The PDK used here is ASAP7 with modified .lib files: the timing, capacitance and power values were changed, while the .lef, .gds and wire RC files are unchanged. All results below are for the modified .lib, and differ from what the original PDK gives.

`src/rtl/noc_types.sv`:
```
// Shared mesh-network types: packet layout, default widths
// and a saturating counter helper.
package noc_types;

    localparam int NOC_COORD_WIDTH = 4;
    localparam int NOC_DATA_WIDTH  = 8;

    typedef struct packed {
        logic [NOC_COORD_WIDTH-1:0] dest_x;
        logic [NOC_COORD_WIDTH-1:0] dest_y;
        logic [NOC_COORD_WIDTH-1:0] src_x;
        logic [NOC_COORD_WIDTH-1:0] src_y;
        logic [NOC_DATA_WIDTH-1:0]  data;
    } packet_t;

    function automatic logic [15:0] sat_inc16(input logic [15:0] v);
        return (v == 16'hFFFF) ? v : v + 16'd1;
    endfunction

endpackage

```
`src/rtl/sync_fifo.sv`:
```
// Show-ahead synchronous FIFO; occupancy counter drives full/empty
// so the flags are purely registered.
module sync_fifo #(
    parameter int WIDTH = 8,
    parameter int DEPTH = 4
) (
    input  logic             clk,
    input  logic             rst,
    input  logic             push,
    input  logic [WIDTH-1:0] push_data,
    input  logic             pop,
    output logic [WIDTH-1:0] pop_data,
    output logic             full,
    output logic             empty
);

    localparam int AW = $clog2(DEPTH);

    logic [WIDTH-1:0] mem [DEPTH];
    logic [AW-1:0]    wr_ptr;
    logic [AW-1:0]    rd_ptr;
    logic [AW:0]      count;
    logic             do_push;
    logic             do_pop;

    assign full     = (count == (AW+1)'(DEPTH));
    assign empty    = (count == '0);
    assign do_push  = push & ~full;
    assign do_pop   = pop & ~empty;
    assign pop_data = mem[rd_ptr];

    // Storage write; contents need no reset since empty masks them.
    always_ff @(posedge clk) begin
        if (do_push)
            mem[wr_ptr] <= push_data;
    end

    // Pointers wrap naturally at DEPTH; count tracks occupancy.
    always_ff @(posedge clk) begin
        if (rst) begin
            wr_ptr <= '0;
            rd_ptr <= '0;
            count  <= '0;
        end else begin
            if (do_push)
                wr_ptr <= wr_ptr + 1'b1;
            if (do_pop)
                rd_ptr <= rd_ptr + 1'b1;
            unique case ({do_push, do_pop})
                2'b10:   count <= count + 1'b1;
                2'b01:   count <= count - 1'b1;
                default: count <= count;
            endcase
        end
    end

endmodule

```
`src/rtl/mesh_endpoint.sv`:
```
// Mesh edge endpoint: packs local sends into packets, filters
// inbound packets by destination and counts delivered/dropped ones.
module mesh_endpoint
    import noc_types::*;
#(
    parameter int X           = 0,
    parameter int Y           = 0,
    parameter int COORD_WIDTH = NOC_COORD_WIDTH,
    parameter int DATA_WIDTH  = NOC_DATA_WIDTH,
    parameter int FIFO_DEPTH  = 4
) (
    input  logic                           clk,
    input  logic                           rst,
    input  logic                           tx_valid,
    output logic                           tx_ready,
    input  logic [COORD_WIDTH-1:0]         tx_dest_x,
    input  logic [COORD_WIDTH-1:0]         tx_dest_y,
    input  logic [DATA_WIDTH-1:0]          tx_data,
    output logic                           net_out_valid,
    input  logic                           net_out_ready,
    output logic [4*COORD_WIDTH+DATA_WIDTH-1:0] net_out_packet,
    input  logic                           net_in_valid,
    output logic                           net_in_ready,
    input  logic [4*COORD_WIDTH+DATA_WIDTH-1:0] net_in_packet,
    output logic                           rx_valid,
    input  logic                           rx_ready,
    output logic [DATA_WIDTH-1:0]          rx_data,
    output logic [COORD_WIDTH-1:0]         rx_src_x,
    output logic [COORD_WIDTH-1:0]         rx_src_y,
    output logic [15:0]                    rx_count,
    output logic [15:0]                    drop_count
);

    localparam int CW = COORD_WIDTH;
    localparam int PW = 4*CW + DATA_WIDTH;
    localparam int RW = 2*CW + DATA_WIDTH;

    localparam logic [CW-1:0] OWN_X = CW'(X);
    localparam logic [CW-1:0] OWN_Y = CW'(Y);

    logic          tx_full;
    logic          tx_empty;
    logic          tx_push;
    logic          tx_pop;
    logic [PW-1:0] tx_packet;

    logic          rx_full;
    logic          rx_empty;
    logic          rx_push;
    logic          rx_pop;
    logic          in_accept;
    logic          in_hit;
    logic [CW-1:0] in_dest_x;
    logic [CW-1:0] in_dest_y;
    logic [RW-1:0] rx_head;

    assign tx_ready      = ~tx_full;
    assign net_out_valid = ~tx_empty;
    assign tx_push       = tx_valid & tx_ready;
    assign tx_pop        = net_out_valid & net_out_ready;
    assign tx_packet     = {tx_dest_x, tx_dest_y, OWN_X, OWN_Y, tx_data};

    sync_fifo #(.WIDTH(PW), .DEPTH(FIFO_DEPTH)) u_tx_fifo (
        .clk       (clk),
        .rst       (rst),
        .push      (tx_push),
        .push_data (tx_packet),
        .pop       (tx_pop),
        .pop_data  (net_out_packet),
        .full      (tx_full),
        .empty     (tx_empty)
    );

    assign in_dest_x    = net_in_packet[PW-1 -: CW];
    assign in_dest_y    = net_in_packet[PW-CW-1 -: CW];
    assign in_hit       = (in_dest_x == OWN_X) && (in_dest_y == OWN_Y);
    assign net_in_ready = ~rx_full;
    assign in_accept    = net_in_valid & net_in_ready;
    assign rx_push      = in_accept & in_hit;
    assign rx_valid     = ~rx_empty;
    assign rx_pop       = rx_valid & rx_ready;

    sync_fifo #(.WIDTH(RW), .DEPTH(FIFO_DEPTH)) u_rx_fifo (
        .clk       (clk),
        .rst       (rst),
        .push      (rx_push),
        .push_data (net_in_packet[RW-1:0]),
        .pop       (rx_pop),
        .pop_data  (rx_head),
        .full      (rx_full),
        .empty     (rx_empty)
    );

    assign rx_src_x = rx_head[RW-1 -: CW];
    assign rx_src_y = rx_head[RW-CW-1 -: CW];
    assign rx_data  = rx_head[DATA_WIDTH-1:0];

    // Saturating statistics for delivered and misrouted packets.
    always_ff @(posedge clk) begin
        if (rst) begin
            rx_count   <= '0;
            drop_count <= '0;
        end else if (in_accept) begin
            if (in_hit)
                rx_count <= sat_inc16(rx_count);
            else
                drop_count <= sat_inc16(drop_count);
        end
    end

endmodule

```
`config.mk`:
```
export PLATFORM = asap7
export DESIGN_NAME = mesh_endpoint
export DESIGN_NICKNAME = d
export VERILOG_FILES = /design/src/rtl/noc_types.sv /design/src/rtl/sync_fifo.sv /design/src/rtl/mesh_endpoint.sv
export SDC_FILE = /design/constraint.sdc
export NUM_CORES = 1
export LEC_CHECK = 0
export BC_NLDM_LIB_FILES = /design/modified/asap7sc7p5t_AO_RVT_FF_nldm_211120.lib /design/modified/asap7sc7p5t_INVBUF_RVT_FF_nldm_220122.lib /design/modified/asap7sc7p5t_OA_RVT_FF_nldm_211120.lib /design/modified/asap7sc7p5t_SIMPLE_RVT_FF_nldm_211120.lib /design/modified/asap7sc7p5t_SEQ_RVT_FF_nldm_220123.lib
export BUFFER_PORTS_ARGS = -buffer_cell BUFx2_ASAP7_75t_R
export CAP_MARGIN = 20
export CORE_UTILIZATION = 30
export CORNER = BC
export CTS_BUF_LIST = BUFx4_ASAP7_75t_R
export CTS_CLUSTER_DIAMETER = 5
export DETAILED_ROUTE_END_ITERATION = 10
export PLACE_DENSITY = 0.49
export SETUP_SLACK_MARGIN = 5.0
export SLEW_MARGIN = 20
export SYNTH_ARGS = -nofsm -noshare
export SYNTH_HDL_FRONTEND = slang
export SYNTH_HIERARCHICAL = 1
export SYNTH_MINIMUM_KEEP_SIZE = 0
export SYNTH_SLANG_ARGS = --single-unit
```
`constraint.sdc`:
```
# times in ps, capacitances in fF
create_clock -name clk -period 240 [get_ports clk]
set_input_delay 48 -clock clk [delete_from_list [all_inputs] [get_ports clk]]
set_output_delay 48 -clock clk [all_outputs]
set_load 1 [all_outputs]
```
`asap7_excerpts/config.mk`:
```
# From asap7/config.mk (excerpt)
# The design's config.mk overrides what is set with ?=.
export DONT_USE_CELLS          = *x1p*_ASAP7* *xp*_ASAP7*
export DONT_USE_CELLS          += SDF* ICG*
export MIN_ROUTING_LAYER       ?= M2
export MIN_CLK_ROUTING_LAYER   ?= M4
export MAX_ROUTING_LAYER       ?= M7
```
`asap7_excerpts/tech.lef`:
```
# From asap7/lef/asap7_tech_1x_201209.lef (excerpt)
LAYER M1
  TYPE ROUTING ;
  DIRECTION VERTICAL ;
  PITCH 0.036 ;
  WIDTH 0.018 ;
END M1
LAYER M2
  TYPE ROUTING ;
  DIRECTION HORIZONTAL ;
  WIDTH 0.018 ;
  PITCH 0.045 0.036 ;
END M2
LAYER M3
  TYPE ROUTING ;
  DIRECTION VERTICAL ;
  PITCH 0.036 ;
  WIDTH 0.018 ;
END M3
LAYER M4
  TYPE ROUTING ;
  DIRECTION HORIZONTAL ;
  PITCH 0.048 ;
  WIDTH 0.024 ;
END M4
LAYER M5
  TYPE ROUTING ;
  DIRECTION VERTICAL ;
  PITCH 0.048 ;
  WIDTH 0.024 ;
END M5
LAYER M6
  TYPE ROUTING ;
  DIRECTION HORIZONTAL ;
  PITCH 0.064 ;
  WIDTH 0.032 ;
END M6
LAYER M7
  TYPE ROUTING ;
  DIRECTION VERTICAL ;
  PITCH 0.064 ;
  WIDTH 0.032 ;
  TYPE ROUTING ;
  DIRECTION VERTICAL ;
END M7
# From asap7/lef/asap7sc7p5t_28_R_1x_220121a.lef (excerpt)
SITE asap7sc7p5t
  CLASS CORE ;
  SIZE 0.054 BY 0.270 ;
END asap7sc7p5t
```
`asap7_excerpts/setRC.tcl`:
```
# From asap7/setRC.tcl (excerpt)
# Resistance in kohm and capacitance in fF, per um of wire. Final timing uses extracted values instead.
set_layer_rc -layer M2 -resistance 4.62311E-02 -capacitance 1.84542E-01
set_layer_rc -layer M3 -resistance 3.63251E-02 -capacitance 1.53955E-01
set_layer_rc -layer M4 -resistance 2.03083E-02 -capacitance 1.89434E-01
set_layer_rc -layer M5 -resistance 1.93005E-02 -capacitance 1.71593E-01
set_layer_rc -layer M6 -resistance 1.18619E-02 -capacitance 1.76146E-01
set_layer_rc -layer M7 -resistance 1.25311E-02 -capacitance 1.47030E-01
set_wire_rc -signal -resistance 3.23151E-02 -capacitance 1.73323E-01
set_wire_rc -clock -resistance 5.13971E-02 -capacitance 1.44549E-01
```
`asap7_excerpts/modified/cells.lib`:
```
/* modified .lib (not the original values) */
/* Excerpt of the modified library that the flow read. Cells: for some kinds of gate, the type with
   the most instances after synthesis (run 1). It also covers part of the worst setup path after
   synthesis (run 1). Delay tables are given for some arcs of that path, cut to the rows and columns
   near its slews and loads. Where several tables fit an arc's edges, the slowest sets its delay;
   tables that set no delay on this path are left out. Further tables are examples, with their first
   few index points only. All files have the units and conditions of the first. Other cells,
   attributes and tables are omitted. */
/* /design/modified/asap7sc7p5t_AO_RVT_FF_nldm_211120.lib (modified) */
library (asap7sc7p5t_AO_RVT_FF_nldm_211120) {
  delay_model : table_lookup;
  capacitive_load_unit (1,ff);
  leakage_power_unit : "1pW";
  time_unit : "1ps";
  voltage_unit : "1V";
  nom_voltage : 0.77;
  lu_table_template (delay_template_7x7_x1) {
    variable_1 : input_net_transition;
    variable_2 : total_output_net_capacitance;
  }
  power_lut_template (power_template_7x7_x1) {
    variable_1 : input_transition_time;
    variable_2 : total_output_net_capacitance;
  }
  cell (AO21x1_ASAP7_75t_R) {
    area : 0.08748;
    leakage_power () {
      value : 42.6479;
    }
    pin (Y) {
      direction : output;
      function : "(A1 * A2) + (B)";
      internal_power () {
        related_pin : "B";
        when : "(!A1 * !A2)";
        rise_power (power_template_7x7_x1) {
          index_1 ("5, 10, 20");
          index_2 ("0.72, 1.44");
          values ( \
            "0.124563, 0.130423", \
            "0.118582, 0.123404", \
            "0.11508, 0.119451" \
          );
        }
      }
    }
    pin (A1) {
      direction : input;
      capacitance : 0.79981;
    }
    pin (A2) {
      direction : input;
      capacitance : 0.818083;
    }
    pin (B) {
      direction : input;
      capacitance : 0.818457;
    }
  }
  cell (AO21x2_ASAP7_75t_R) {
    area : 0.10206;
    pin (Y) {
      direction : output;
      function : "(A1 * A2) + (B)";
      timing () {
        related_pin : "B";
        timing_sense : positive_unate;
        timing_type : combinational;
        when : "(!A1 * A2)";
        cell_rise (delay_template_7x7_x1) {
          index_1 ("10, 20, 40");
          index_2 ("1.44, 2.88, 5.76");
          values ( \
            "11.6546, 13.6219, 17.1534", \
            "13.8995, 15.8908, 19.4335", \
            "16.9609, 18.9933, 22.5824" \
          );
        }
      }
    }
    pin (A1) {
      direction : input;
      capacitance : 0.799329;
    }
    pin (A2) {
      direction : input;
      capacitance : 0.81987;
    }
    pin (B) {
      direction : input;
      capacitance : 0.820196;
    }
  }
}
/* /design/modified/asap7sc7p5t_INVBUF_RVT_FF_nldm_220122.lib (modified) */
library (asap7sc7p5t_INVBUF_RVT_FF_nldm_211120) {
  lu_table_template (delay_template_7x7_x1) {
    variable_1 : input_net_transition;
    variable_2 : total_output_net_capacitance;
  }
  cell (BUFx2_ASAP7_75t_R) {
    area : 0.0729;
    leakage_power () {
      value : 63.4944;
    }
    pin (Y) {
      direction : output;
      function : "A";
    }
    pin (A) {
      direction : input;
      capacitance : 0.646287;
    }
  }
  cell (BUFx3_ASAP7_75t_R) {
    area : 0.08748;
    pin (Y) {
      direction : output;
      function : "A";
      timing () {
        related_pin : "A";
        timing_sense : positive_unate;
        timing_type : combinational;
        cell_rise (delay_template_7x7_x1) {
          index_1 ("5, 10");
          index_2 ("2.88, 5.76, 11.52");
          values ( \
            "9.5549, 11.6413, 15.4679", \
            "10.6399, 12.7184, 16.5395" \
          );
        }
      }
    }
    pin (A) {
      direction : input;
      capacitance : 0.776735;
    }
  }
  cell (INVx1_ASAP7_75t_R) {
    area : 0.04374;
    leakage_power () {
      value : 15.0035;
    }
    pin (Y) {
      direction : output;
      function : "!A";
      timing () {
        related_pin : "A";
        timing_sense : negative_unate;
        timing_type : combinational;
        cell_rise (delay_template_7x7_x1) {
          index_1 ("10, 20, 40");
          index_2 ("2.88, 5.76, 11.52");
          values ( \
            "10.0706, 16.1502, 28.2156", \
            "12.8594, 18.9423, 30.9694", \
            "17.1526, 24.4869, 36.7046" \
          );
        }
      }
    }
    pin (A) {
      direction : input;
      capacitance : 0.854645;
    }
  }
}
/* /design/modified/asap7sc7p5t_OA_RVT_FF_nldm_211120.lib (modified) */
library (asap7sc7p5t_OA_RVT_FF_nldm_211120) {
  lu_table_template (delay_template_7x7_x1) {
    variable_1 : input_net_transition;
    variable_2 : total_output_net_capacitance;
  }
  cell (OA211x2_ASAP7_75t_R) {
    area : 0.11664;
    leakage_power () {
      value : 79.1064;
    }
    pin (Y) {
      direction : output;
      function : "(A1 * B * C) + (A2 * B * C)";
      timing () {
        related_pin : "B";
        timing_sense : positive_unate;
        timing_type : combinational;
        when : "(A1 * !A2 * C)";
        cell_rise (delay_template_7x7_x1) {
          index_1 ("10, 20, 40");
          index_2 ("1.44, 2.88, 5.76");
          values ( \
            "16.1736, 18.3857, 22.0654", \
            "17.8176, 20.0301, 23.7067", \
            "20.39, 22.6213, 26.3464" \
          );
        }
      }
    }
    pin (A1) {
      direction : input;
      capacitance : 0.519519;
    }
    pin (A2) {
      direction : input;
      capacitance : 0.547602;
    }
    pin (B) {
      direction : input;
      capacitance : 0.419536;
    }
    pin (C) {
      direction : input;
      capacitance : 0.429371;
    }
  }
}
/* /design/modified/asap7sc7p5t_SIMPLE_RVT_FF_nldm_211120.lib (modified) */
library (asap7sc7p5t_SIMPLE_RVT_FF_nldm_250407) {
  lu_table_template (delay_template_7x7) {
    variable_1 : input_net_transition;
    variable_2 : total_output_net_capacitance;
  }
  power_lut_template (power_template_7x7) {
    variable_1 : input_transition_time;
    variable_2 : total_output_net_capacitance;
  }
  cell (AND3x1_ASAP7_75t_R) {
    area : 0.08748;
    cell_leakage_power : 45.1376;
    leakage_power () {
      value : 45.1376;
    }
    pin (Y) {
      direction : output;
      function : "(A * B * C)";
      timing () {
        related_pin : "C";
        timing_sense : positive_unate;
        timing_type : combinational;
        cell_rise (delay_template_7x7) {
          index_1 ("5, 10");
          index_2 ("0.72, 1.44");
          values ( \
            "17.8198, 20.529", \
            "18.5162, 21.2205" \
          );
        }
      }
      internal_power () {
        related_pin : "C";
        rise_power (power_template_7x7) {
          index_1 ("5, 10, 20");
          index_2 ("0.72, 1.44");
          values ( \
            "0.380231, 0.390557", \
            "0.369019, 0.379234", \
            "0.358617, 0.365299" \
          );
        }
      }
    }
    pin (A) {
      direction : input;
      capacitance : 0.868918;
    }
    pin (B) {
      direction : input;
      capacitance : 0.814555;
    }
    pin (C) {
      direction : input;
      capacitance : 0.858405;
    }
  }
  cell (NAND2x1_ASAP7_75t_R) {
    area : 0.08748;
    cell_leakage_power : 32.8603;
    leakage_power () {
      value : 32.8603;
    }
    pin (Y) {
      direction : output;
      function : "(!A) + (!B)";
    }
    pin (A) {
      direction : input;
      capacitance : 1.04661;
    }
    pin (B) {
      direction : input;
      capacitance : 1.04813;
    }
  }
  cell (NAND2x2_ASAP7_75t_R) {
    area : 0.1458;
    pin (Y) {
      direction : output;
      function : "(!A) + (!B)";
      timing () {
        related_pin : "B";
        timing_sense : negative_unate;
        timing_type : combinational;
        cell_rise (delay_template_7x7) {
          index_1 ("40, 80");
          index_2 ("2.88, 5.76");
          values ( \
            "10.9459, 14.6869", \
            "14.8469, 19.7588" \
          );
        }
      }
    }
    pin (A) {
      direction : input;
      capacitance : 2.03612;
    }
    pin (B) {
      direction : input;
      capacitance : 2.15511;
    }
  }
  cell (NOR2x1_ASAP7_75t_R) {
    area : 0.08748;
    cell_leakage_power : 20.6428;
    leakage_power () {
      value : 20.6428;
    }
    pin (Y) {
      direction : output;
      function : "(!A * !B)";
      timing () {
        related_pin : "B";
        timing_sense : negative_unate;
        timing_type : combinational;
        cell_fall (delay_template_7x7) {
          index_1 ("10, 20");
          index_2 ("1.44, 2.88, 5.76");
          values ( \
            "7.8022, 10.8181, 16.6667", \
            "9.82679, 13.4249, 19.3597" \
          );
        }
      }
    }
    pin (A) {
      direction : input;
      capacitance : 1.02407;
    }
    pin (B) {
      direction : input;
      capacitance : 1.03794;
    }
  }
  cell (OR4x1_ASAP7_75t_R) {
    area : 0.10206;
    cell_leakage_power : 41.657;
    leakage_power () {
      value : 41.657;
    }
    pin (Y) {
      direction : output;
      function : "(A) + (B) + (C) + (D)";
      timing () {
        related_pin : "A";
        timing_sense : positive_unate;
        timing_type : combinational;
        cell_fall (delay_template_7x7) {
          index_1 ("5, 10, 20, 40");
          index_2 ("0.72, 1.44, 2.88");
          values ( \
            "16.2749, 18.431, 21.963", \
            "17.0618, 19.2209, 22.7449", \
            "19.0904, 21.2389, 24.7594", \
            "22.7484, 24.9727, 28.5565" \
          );
        }
      }
    }
    pin (A) {
      direction : input;
      capacitance : 0.696346;
    }
    pin (B) {
      direction : input;
      capacitance : 0.650464;
    }
    pin (C) {
      direction : input;
      capacitance : 0.649074;
    }
    pin (D) {
      direction : input;
      capacitance : 0.66827;
    }
  }
  cell (TIELOx1_ASAP7_75t_R) {
    area : 0.04374;
    cell_leakage_power : 1.01739;
    leakage_power () {
      value : 1.01739;
    }
    pin (L) {
      direction : output;
      function : "0";
    }
  }
  cell (XNOR2x2_ASAP7_75t_R) {
    area : 0.16038;
    cell_leakage_power : 129.667;
    leakage_power () {
      value : 129.667;
    }
    pin (Y) {
      direction : output;
      function : "(A * B) + (!A * !B)";
      timing () {
        related_pin : "A";
        timing_sense : non_unate;
        timing_type : combinational;
        cell_rise (delay_template_7x7) {
          index_1 ("5, 10");
          index_2 ("1.44, 2.88, 5.76");
          values ( \
            "22.1868, 24.6129, 28.9686", \
            "23.423, 25.8549, 30.2063" \
          );
        }
      }
    }
    pin (A) {
      direction : input;
      capacitance : 1.12553;
    }
    pin (B) {
      direction : input;
      capacitance : 1.05491;
    }
  }
}
/* /design/modified/asap7sc7p5t_SEQ_RVT_FF_nldm_220123.lib (modified) */
library (asap7sc7p5t_SEQ_RVT_FF_nldm_220123) {
  lu_table_template (delay_template_7x7) {
    variable_1 : input_net_transition;
    variable_2 : total_output_net_capacitance;
  }
  power_lut_template (passive_power_template_7x1) {
    variable_1 : input_transition_time;
  }
  cell (DFFHQNx1_ASAP7_75t_R) {
    area : 0.2916;
    leakage_power () {
      value : 100.968;
    }
    pin (QN) {
      direction : output;
      function : "IQN";
      timing () {
        related_pin : "CLK";
        timing_sense : non_unate;
        timing_type : rising_edge;
        cell_fall (delay_template_7x7) {
          index_1 ("5, 10");
          index_2 ("2.88, 5.76, 11.52");
          values ( \
            "39.4872, 47.9042, 61.9429", \
            "40.9402, 49.3563, 63.3811" \
          );
        }
      }
    }
    pin (CLK) {
      direction : input;
      capacitance : 0.475029;
      internal_power () {
        when : "(!D * !QN)";
        fall_power (passive_power_template_7x1) {
          index_1 ("5, 10");
          values ( \
            "0.620447, 0.615439" \
          );
        }
      }
    }
    pin (D) {
      direction : input;
      capacitance : 0.565429;
    }
    ff (IQN,IQNN) {
      clocked_on : "CLK";
      next_state : "!D";
    }
  }
}
```
Results with the modified .lib:
# Cells and area after synthesis (run 1), for the excerpt's cell types
# synth_cells_by_type
cell	count	area_um2
DFFHQNx1	210	61.236
INVx1	174	7.611
AO21x1	144	12.597
AND3x1	96	8.398
NOR2x1	92	8.048
NAND2x1	84	7.348
AO21x2	62	6.328
OA211x2	55	6.415
BUFx2	36	2.624
OR4x1	20	2.041
BUFx3	18	1.575
XNOR2x2	6	0.962
NAND2x2	5	0.729
TIELOx1	1	0.044
other types (26)	178	21.462
all cells	1181	147.418

# Worst setup path after synthesis (run 1), arc by arc
# No wires, ideal clock.
# synth_path_start
path_type	register -> register
launch_clk_at_ps	0.0
# synth_path_arcs
cell	arc	edge_in_out	input_transition_ps	fanout	load_cap_fF	arc_delay_ps
DFFHQNx1	CLK->QN	rise->fall	0.0	6	6.91	49.3
NAND2x2	B->Y	fall->rise	41.3	6	3.85	12.3
NOR2x1	B->Y	rise->fall	15.3	2	1.55	9.1
OR4x1	A->Y	fall->fall	10.9	1	0.78	17.4
BUFx3	A->Y	fall->fall	7.7	8	7.14	13.3
INVx1	A->Y	fall->rise	10.8	7	3.80	12.2
OA211x2	B->Y	rise->rise	19.8	1	0.78	16.8
BUFx3	A->Y	rise->rise	6.4	9	9.65	14.5
BUFx6f	A->Y	rise->rise	16.0	10	8.31	12.4
AND3x1	C->Y	rise->rise	8.5	1	0.81	18.7
AO21x2	B->Y	rise->rise	10.3	1	0.57	10.5
# synth_path_end
t_arrival_ps	186.6
required_ps	225.8
setup_slack_ps	39.2

Results with the modified .lib:
==> reports/metrics.yaml, run 1 <==
hold_depth: 2
syn2layout_area_growth_pct: 11.3
drt-total-wl_um: 3010
yosys.area.top_type_share_pct: 41.5
coreArea_um2: 484
cpPeakStageDelay_ps: 39
hold_viol: 0
numCtsBuffers: 44
core.rowCount: 81
start_kind: "flip-flop"
path_clk_slew_ps: 10
cp_max_fo: 15
gp_congestion: 0.517
rsz0062_at_grt: "yes"
syn_avg_cell_area_um2: 0.125
finClkSkew_ps: 4.01
power.density_nw_per_um2: 21100
worst_slew_margin_rel_pct: 74.5
yosysUniqueCellTypes: 40
start_util_pct: 30.4
worstMarginPinSlew_ps: 81.7
slew_violations: 0
yosysWarnings: 34
portBuffers: 121
final_nets: 1380
seq_area_frac_synth_pct: 41.5
cts_sinks: 210
fp.dieH_um: 24.2
clockBufferDepth: 3
path_depth: 6
dieArea_um2: 584
crit_path_cell_trace: "BUFx6f -> BUFx3 -> NAND2x1 -> OA211x2 -> AO21x1 -> BUFx2"
cpMaxStageDelayCell: "DFFHQNx2"
ys_ff_latch: 210
critPathTopFamily: "buffers and inverters"
cts.htree.levels: 2
max_freq_mhz: 4400
clk-insertion-delay-late_ps: 52
p_leak_nw: 65.0
p_total_mw: 3.47
grt_first_pass_wirelength_um: 4770
ant_nets: 0
drive_gt1_share_pct: 32.3
min_period_ps: 227
drt-wirelength-per-cell_um: 1.97
diodes: 0
layout_common_cells: "208 x DFFHQNx1, 183 x INVx1, 144 x AO21x1"
cts_tree: "built"
period_share_pct: 94.6
reg2regPathDepth: 7
vdd_drop_max_v: 0.00678
worstSetupPathType: "reg2out"
cap_violations: 0
hold_class: "in2reg"
synthCells: 1181
grt_pass1_vias: 9462
boundaryPins: 122
outcome: "complete, no violations"
viasPerCell: 6.49
ys_top_cells_by_area: "DFFHQNx1 42%, AO21x1 8.5%, AND3x1 5.7%"
root_buffer: "BUFx4"
end_kind: "output pin"
drc_errors: 0
cp_num_buf_inv: 3
grtUsageTotal_pct: 6.27
setup_viol: 0
syn-cell-area_um2: 147
vias: 9897
grt_overflow_total: 0
final_common_cell: "DFFHQNx1"
grt_max_degree: 65
drtIter0Drc: 196
fin_setup_tns_ps: 0
dp_hpwl_um: 2000
die_w_um: 24.2
synth_largest_area_cell: "DFFHQNx1"
arrival_ps: 179
critPathRequiredTime_ps: 192
firstDrtPassIters: 4
[per-stage QoR]
stage / instance area [um2] / std cells / utilization (%) / setup WS [ps] / hold WS, ps
5_1_grt: 164 / 1524 / 33.9 / 4.68 / 2.40
3_5_place_dp: 157 / 1448 / 32.5 / 36.4 / 35.9
2_1_floorplan: 149 / 1212 / - / 39.2 / 34.6
3_3_place_gp: 157 / 1448 / 32.5 / 37.8 / 35.5
6_report: 164 / 1524 / 33.9 / 13.0 / 8.41
4_1_cts: 164 / 1524 / 33.9 / 10.2 / 2.98
[path summary, 6_finish.rpt]
| path | slack [ps] | endpoint | from |
|---|---|---|---|
| worst max-delay path | 13 | net_out_packet[13] | flip-flop |
| worst min register to register | 36 | u_tx_fifo/mem[2][0]$_DFFE_PP_ | u_tx_fifo/mem[2][0]$_DFFE_PP_ |
| worst max register to register | 38 | u_rx_fifo/mem[2][5]$_DFFE_PP_ | u_rx_fifo/count[1]$_SDFFE_PP0P_ |
| worst min-delay path | 8 | u_tx_fifo/mem[3][0]$_DFFE_PP_ | tx_data[0] |
[synth_stat cells (all sizes together)]
master / n
AND2: 18
AND3: 103
AND4: 1
AO21: 206
AOI21: 9
AOI211: 2
AOI22: 2
AOI221: 2
BUF: 80
DFFHQN: 210
INV: 175
NAND2: 89
NAND3: 2
NOR2: 92
NOR3: 5
OA21: 52
OA211: 55
OAI21: 12
OR2: 6
OR3: 22
OR4: 21
OR5: 2
TIELO: 1
XNOR2: 11
XOR2: 3
[routing by layer]
metal / track usage (%) / vias up / wire, um
M1: - / 4160 / -
M2: 15.5 / 5238 / 1410
M3: 11.2 / 366 / 1280
M6: 0 / 0 / 0
M5: 2.36 / 0 / 136
M7: 0 / - / 0
M4: 1.93 / 133 / 190
[repair_timing]
item / 4_1_cts / 5_1_grt
setup buffers: 2 / 0
gates resized for setup: 1 / 2
hold buffers: 0 / 0
pin swaps: 0 / 2
setup endpoints to repair: 28 / 6
[kinds of logic after synthesis]
group,Yosys count,share of synthesized area (%)
AO/OA/AOI/OAI,340,23.2
XOR/XNOR,14,1.59
AND/OR/NAND/NOR,361,22.7
flip-flops,210,41.5
buffers and inverters,255,10.9
other,1,0.0297
[flip-flops by register name (all words and copies together) (netlist names), named ones only]
register,flops
drop_count,16
u_tx_fifo/mem,96
rx_count,16
u_rx_fifo/mem,64
u_tx_fifo/count,3
u_rx_fifo/count,3
u_rx_fifo/rd_ptr,2
u_tx_fifo/wr_ptr,2
u_rx_fifo/wr_ptr,2
u_tx_fifo/rd_ptr,2
[report_power, final]
part / switching, mW / leakage [nW] / total [mW] / internal, mW
combinational: 0.353 / 40.2 / 0.852 / 0.499
sequential: 0.150 / 21.7 / 1.62 / 1.47
clock: 0.540 / 3.11 / 0.997 / 0.457
total: 1.04 / 65.0 / 3.47 / 2.42
[area by class of cell]
class / count / area (um2)
clock inverter: 24 / 1.34
sequential: 210 / 61.3
inverter: 175 / 7.67
multi-input combinational: 715 / 70.0
tie: 32 / 1.40
timing repair buffer: 156 / 12.6
tap: 162 / 4.72
clock buffer: 50 / 5.10
fill: 2365 / 320
(Power assumes the default switching activity.)
==> run 2, diff against run 1 <==
Settings changed: CORE_ASPECT_RATIO set to 0.5, CTS_CLUSTER_DIAMETER 5 to not set.
Results with the modified .lib:
==> reports/metrics.yaml, run 2 (synthesis gave the netlist of run 1 again) <==
outcome: "complete, no violations"
viasPerCell: 6.70  # +3.1%
fill_cells: 2381  # +0.68%
cts_hold_buf: 0  # unchanged
routed-wl-m4_um: 168  # -12%
cts.htree.levels: 1  # -1
core.rowCount: 57  # -30%
m2_length_um: 1310  # -7.2%
cts_sinks: 210  # unchanged
fp.dieH_um: 17.7  # -27%
power.density_nw_per_um2: 20400  # -3.3%
coreArea_um2: 482  # -0.45%
crit_path_cell_trace: "BUFx8 -> OA211x2 -> AO21x1 -> BUFx2"
layout_common_cells: "208 x DFFHQNx1, 181 x INVx1, 144 x AO21x1"
rsz0062_at_grt: "no"
p_total_mw: 3.30  # -4.8%
design_area_um2: 162  # -1.6%
worst_slew_margin_rel_pct: 75.4  # +0.96 points
gp_congestion: 0.536  # +3.6%
route.m3.wl_um: 1400  # +9.3%
grt_overflow_total: 0  # unchanged
drtIter0Drc: 190  # -3.1%
grt_max_degree: 65  # unchanged
critPathRequiredTime_ps: 192  # about the same
firstDrtPassIters: 4  # unchanged
dieArea_um2: 589  # +0.92%
setup_viol: 0  # unchanged
start_kind: "flip-flop"
path_clk_slew_ps: 11  # about the same
placed_area_um2: 156  # -0.64%
grtUsageTotal_pct: 6.10  # -0.17 points
cpMaxStageDelayCell: "DFFHQNx2"
drive_gt1_share_pct: 31.2  # -1.1 points
top_register: "u_tx_fifo/mem"
final_common_cell: "DFFHQNx1"
final_nets: 1362  # -1.3%
vdd_drop_max_v: 0.00467  # -31%
portBuffers: 121  # unchanged
max_freq_mhz: 4340  # -1.5%
numCtsBuffers: 30  # -32%
vias: 9912  # +0.15%
cp_num_buf_inv: 2  # -1
grt_pass1_vias: 9396  # -0.70%
ant_nets: 0  # unchanged
clk-insertion-delay-late_ps: 52  # about the same
dp_hpwl_um: 2060  # +3.1%
root_buffer: "BUFx4"
regArea_um2: 61.3  # unchanged
reg_top3: "u_tx_fifo/mem (96), u_rx_fifo/mem (64)"
worstMarginPinSlew_ps: 78.6  # -3.08 ps
finClkSkew_ps: 4.50  # +0.482 ps
end_kind: "output pin"
critPathTopFamily: "compound AO/OA/AOI/OAI gates"
drt-wirelength-per-cell_um: 2.04  # +3.5%
cap_violations: 0  # unchanged
min_period_ps: 231  # +3.49 ps
syn2layout_area_growth_pct: 9.58
slew_violations: 0  # unchanged
clockBufferDepth: 3  # unchanged
cts_tree: "built"
drc_errors: 0  # unchanged
grt_first_pass_wirelength_um: 4750  # -0.61%
diodes: 0  # unchanged
boundaryPins: 122  # unchanged
hold_viol: 0  # unchanged
cp_max_fo: 64  # +49
fin_setup_tns_ps: 0  # unchanged
p_leak_nw: 63.9  # -1.8%
arrival_ps: 183  # +3 ps
hold_class: "in2reg"
die_w_um: 33.3  # +38%
largest_reg_flops: 96  # unchanged
multiInputGateArea_um2: 70.0  # unchanged
drt-total-wl_um: 3020  # +0.47%
worstSetupPathType: "reg2out"
cpPeakStageDelay_ps: 39  # about the same
period_share_pct: 96.0  # +1.5 points
start_util_pct: 30.6  # +0.14 points
## run 2: through the flow
stage	instances	util (%)	setup WS [ps]	hold WS, ps
global placement	1425	32.4	32.6	35.7
global route	1480	33.5	5.44	1.16
detailed placement	1425	32.4	31.6	35.6
CTS	1480	33.5	11.0	3.15
finish	1480	33.5	9.49	6.53
floorplan	1212	-	39.2	34.6
## run 2: cell type report
class	count	share of cell area [%]
Multi-Input combinational cell	715	43.3
Sequential cell	210	37.9
Timing Repair Buffer	152	7.52
Inverter	175	4.76
Clock buffer	43	2.72
Tap cell	143	2.58
Tie cell	32	0.866
Clock inverter	10	0.298
## run 2: layer usage
layer,GRT usage [%],part of all wire [%]
M5,1.98,5.1
M6,0,0
M7,0,0
M4,1.60,5.6
M3,11.9,46
M2,14.3,43
## run 2: path summary, 6_finish.rpt
kind                                                      start                        endpoint  slack, ps  depth (start not counted)
worst min-delay path                                 tx_data[0]   u_tx_fifo/mem[3][0]$_DFFE_PP_          7                          2
worst max register to register  u_rx_fifo/count[1]$_SDFFE_PP0P_  u_rx_fifo/mem[2][12]$_DFFE_PP_         32                          7
worst max-delay path                                  flip-flop                     rx_src_y[2]          9                          4
worst min register to register    u_tx_fifo/mem[2][0]$_DFFE_PP_   u_tx_fifo/mem[2][0]$_DFFE_PP_         36                          1
## run 2: power breakdown
group          internal [mW]  switching (mW)  total [mW]
logic                  0.498           0.356       0.854
registers               1.46           0.151        1.62
clock network          0.375           0.457       0.832
## run 2: worst reg2reg max path: stages (launching register included)
cell and delay [ps]:
DFFHQNx1 52, NAND2x2 15, NOR2x1 11, OR4x1 22
INVx1 15, OA211x2 38, NAND2x2 29, AO21x1 21
## run 2: repair_timing
item	in CTS	in global routing
gates cloned	0	0
setup endpoints to repair	20	6
resized for setup	2	2
setup buffers	2	0
pin swaps	0	4
==> run 3, diff against run 2 <==
Settings changed: CORE_UTILIZATION 30 to 50, PLACE_DENSITY 0.49 to 0.72.
Results with the modified .lib:
==> reports/metrics.yaml, run 3 (synthesis gave the netlist of run 1 again) <==
end_kind: "output pin"
drt-total-wl_um: 2660  # -12%
final_common_cell: "DFFHQNx1"
dp_hpwl_um: 1830  # -11%
cts_hold_buf: 0  # unchanged
route.m3.wl_um: 1220  # -12%
diodes: 0  # unchanged
finClkSkew_ps: 3.87  # -0.626 ps
combPwrFrac_pct: 25.8  # about the same
multiInputGateArea_um2: 70.0  # unchanged
cts.htree.levels: 1  # unchanged
final_nets: 1359  # -0.22%
regArea_um2: 61.3  # about the same
fp.dieH_um: 14.1  # -20%
vias: 9853  # -0.60%
rsz0062_at_grt: "no"
m2_length_um: 1110  # -15%
period_share_pct: 96.6  # +0.54 points
cts_sinks: 210  # unchanged
top_register: "u_tx_fifo/mem"
fin_setup_tns_ps: 0  # unchanged
power.switching_uw: 957  # -0.82%
critPathRequiredTime_ps: 192  # about the same
ant_nets: 0  # unchanged
syn2layout_area_growth_pct: 8.23
outcome: "complete, no violations"
routed-wl-m4_um: 202  # +20%
min_period_ps: 232  # +1.31 ps
swShare_pct: 29.1  # -0.083 points
viasPerCell: 6.93  # +3.5%
coreArea_um2: 288  # -40%
r2r_setup_slack_ps: 27  # -6 ps
drc_errors: 0  # unchanged
grt_first_pass_wirelength_um: 4310  # -9.3%
fill_cells: 1496  # -37%
p_leak_nw: 63.5  # -0.53%
grt_overflow_total: 0  # unchanged
grt_pass1_vias: 9470  # +0.79%
path_clk_slew_ps: 11  # about the same
p_total_mw: 3.28  # -0.54%
worstMarginPinSlew_ps: 90.1  # +11.5 ps
max_freq_mhz: 4310  # -0.56%
cts_tree: "built"
holdCritStartpoint: "tx_data[0]"
hold_depth: 2  # unchanged
hold_class: "in2reg"
reg2regPathDepth: 7  # unchanged
pwr-share-seq_pct: 49.4  # +0.5 points
drive_gt1_share_pct: 31.0  # -0.23 points
gp_congestion: 0.552  # +3.0%
core.rowCount: 44  # -23%
portBuffers: 121  # unchanged
root_buffer: "BUFx4"
worstSetupPathType: "reg2out"
setup_viol: 0  # unchanged
vdd_drop_max_v: 0.00500  # +6.9%
power.density_nw_per_um2: 20600  # +0.71%
min_to: "u_tx_fifo/mem[3][0]$_DFFE_PP_"
pre_cts_slack_ps: 29.9  # -1.67 ps
final_cells: 1422  # -3.9%
clkPwrFrac_pct: 24.8  # -0.4 points
grt_max_degree: 65  # unchanged
drtIter0Drc: 182  # -4.2%
firstDrtPassIters: 4  # unchanged
hold_viol: 0  # unchanged
setup_ws_ps: 8.18  # -1.31 ps
die_w_um: 26.3  # -21%
dp.cells: 1369  # -3.9%
numCtsBuffers: 29  # -3.3%
p_int_mw: 2.33  # -0.42%
slew_violations: 0  # unchanged
reg_top3: "u_tx_fifo/mem (96), u_rx_fifo/mem (64)"
design_area_um2: 160  # -1.2%
drt-wirelength-per-cell_um: 1.87  # -8.3%
dieArea_um2: 372  # -37%
grtUsageTotal_pct: 8.63  # +2.5 points
reg2reg_from: "u_rx_fifo/count[1]$_SDFFE_PP0P_"
worst_slew_margin_rel_pct: 71.8  # -3.6 points
placed_area_um2: 155  # -1.1%
r2r-end: "u_rx_fifo/mem[1][4]$_DFFE_PP_"
start_util_pct: 51.2  # +21 points
boundaryPins: 122  # unchanged
layout_common_cells: "209 x DFFHQNx1, 181 x INVx1, 144 x AO21x1"
cp_max_fo: 64  # unchanged
clockBufferDepth: 3  # unchanged
largest_reg_flops: 96  # unchanged
cap_violations: 0  # unchanged
start_kind: "flip-flop"
arrival_ps: 184  # about the same
clk-insertion-delay-late_ps: 51  # about the same
-- run 3: what timing repair did --
action	CTS	global route
setup buffers	1	0
setup endpoints to repair	21	0
resized for setup	0	0
-- run 3: area by class of cell --
| type | count | area share, % |
|---|---|---|
| Multi-Input combinational cell | 715 | 43.9 |
| Sequential cell | 210 | 38.4 |
| Timing Repair Buffer | 150 | 7.45 |
| Inverter | 175 | 4.81 |
| Clock buffer | 42 | 2.69 |
| Tap cell | 88 | 1.61 |
| Tie cell | 32 | 0.877 |
| Clock inverter | 10 | 0.302 |
-- run 3: critical path, stage by stage (launching register included) --
cell and delay (ps):
DFFHQNx1 36, BUFx6f 20, OA211x2 31, AO21x1 14
BUFx2 10
-- run 3: per-stage QoR --
step / utilization (%) / hold WS, ps
2_1_floorplan: - / 34.6
3_3_place_gp: 53.7 / 35.5
3_5_place_dp: 53.7 / 35.7
4_1_cts: 55.4 / 6.87
5_1_grt: 55.4 / 5.81
6_report: 55.4 / 8.06
-- run 3: worst max-delay path by stage --
stage / endpoint / start / cells after the start
after floorplan: u_rx_fifo/mem[1][1]$_DFFE_PP_ / u_rx_fifo/count[0]$_SDFFE_PP0P_ / 10
after global placement: u_rx_fifo/mem[1][4]$_DFFE_PP_ / net_in_packet[21] / 7
after detailed placement: u_tx_fifo/mem[1][14]$_DFFE_PP_ / u_tx_fifo/count[0]$_SDFFE_PP0P_ / 7
after CTS: net_out_packet[0] / flip-flop / 4
after global routing: rx_src_y[3] / flip-flop / 4
final: rx_data[5] / flip-flop / 4
-- run 3: layer usage --
layer	track usage [%]	share of wire (%)	vias up
M1	-	-	4112
M2	19.8	42	5152
M3	17.3	46	468
M4	2.33	7.6	121
M5	2.53	4.7	0
M6	0	0	0
M7	0	0	-
-- run 3: power by group through the flow --
stage	clock network, mW	logic, mW	registers [mW]
after floorplan	0	0.741	1.64
after global routing	0.866	0.890	1.63
after global placement	0	0.838	1.65
after detailed placement	0	0.845	1.65
final	0.816	0.848	1.62
after CTS	0.823	0.850	1.62
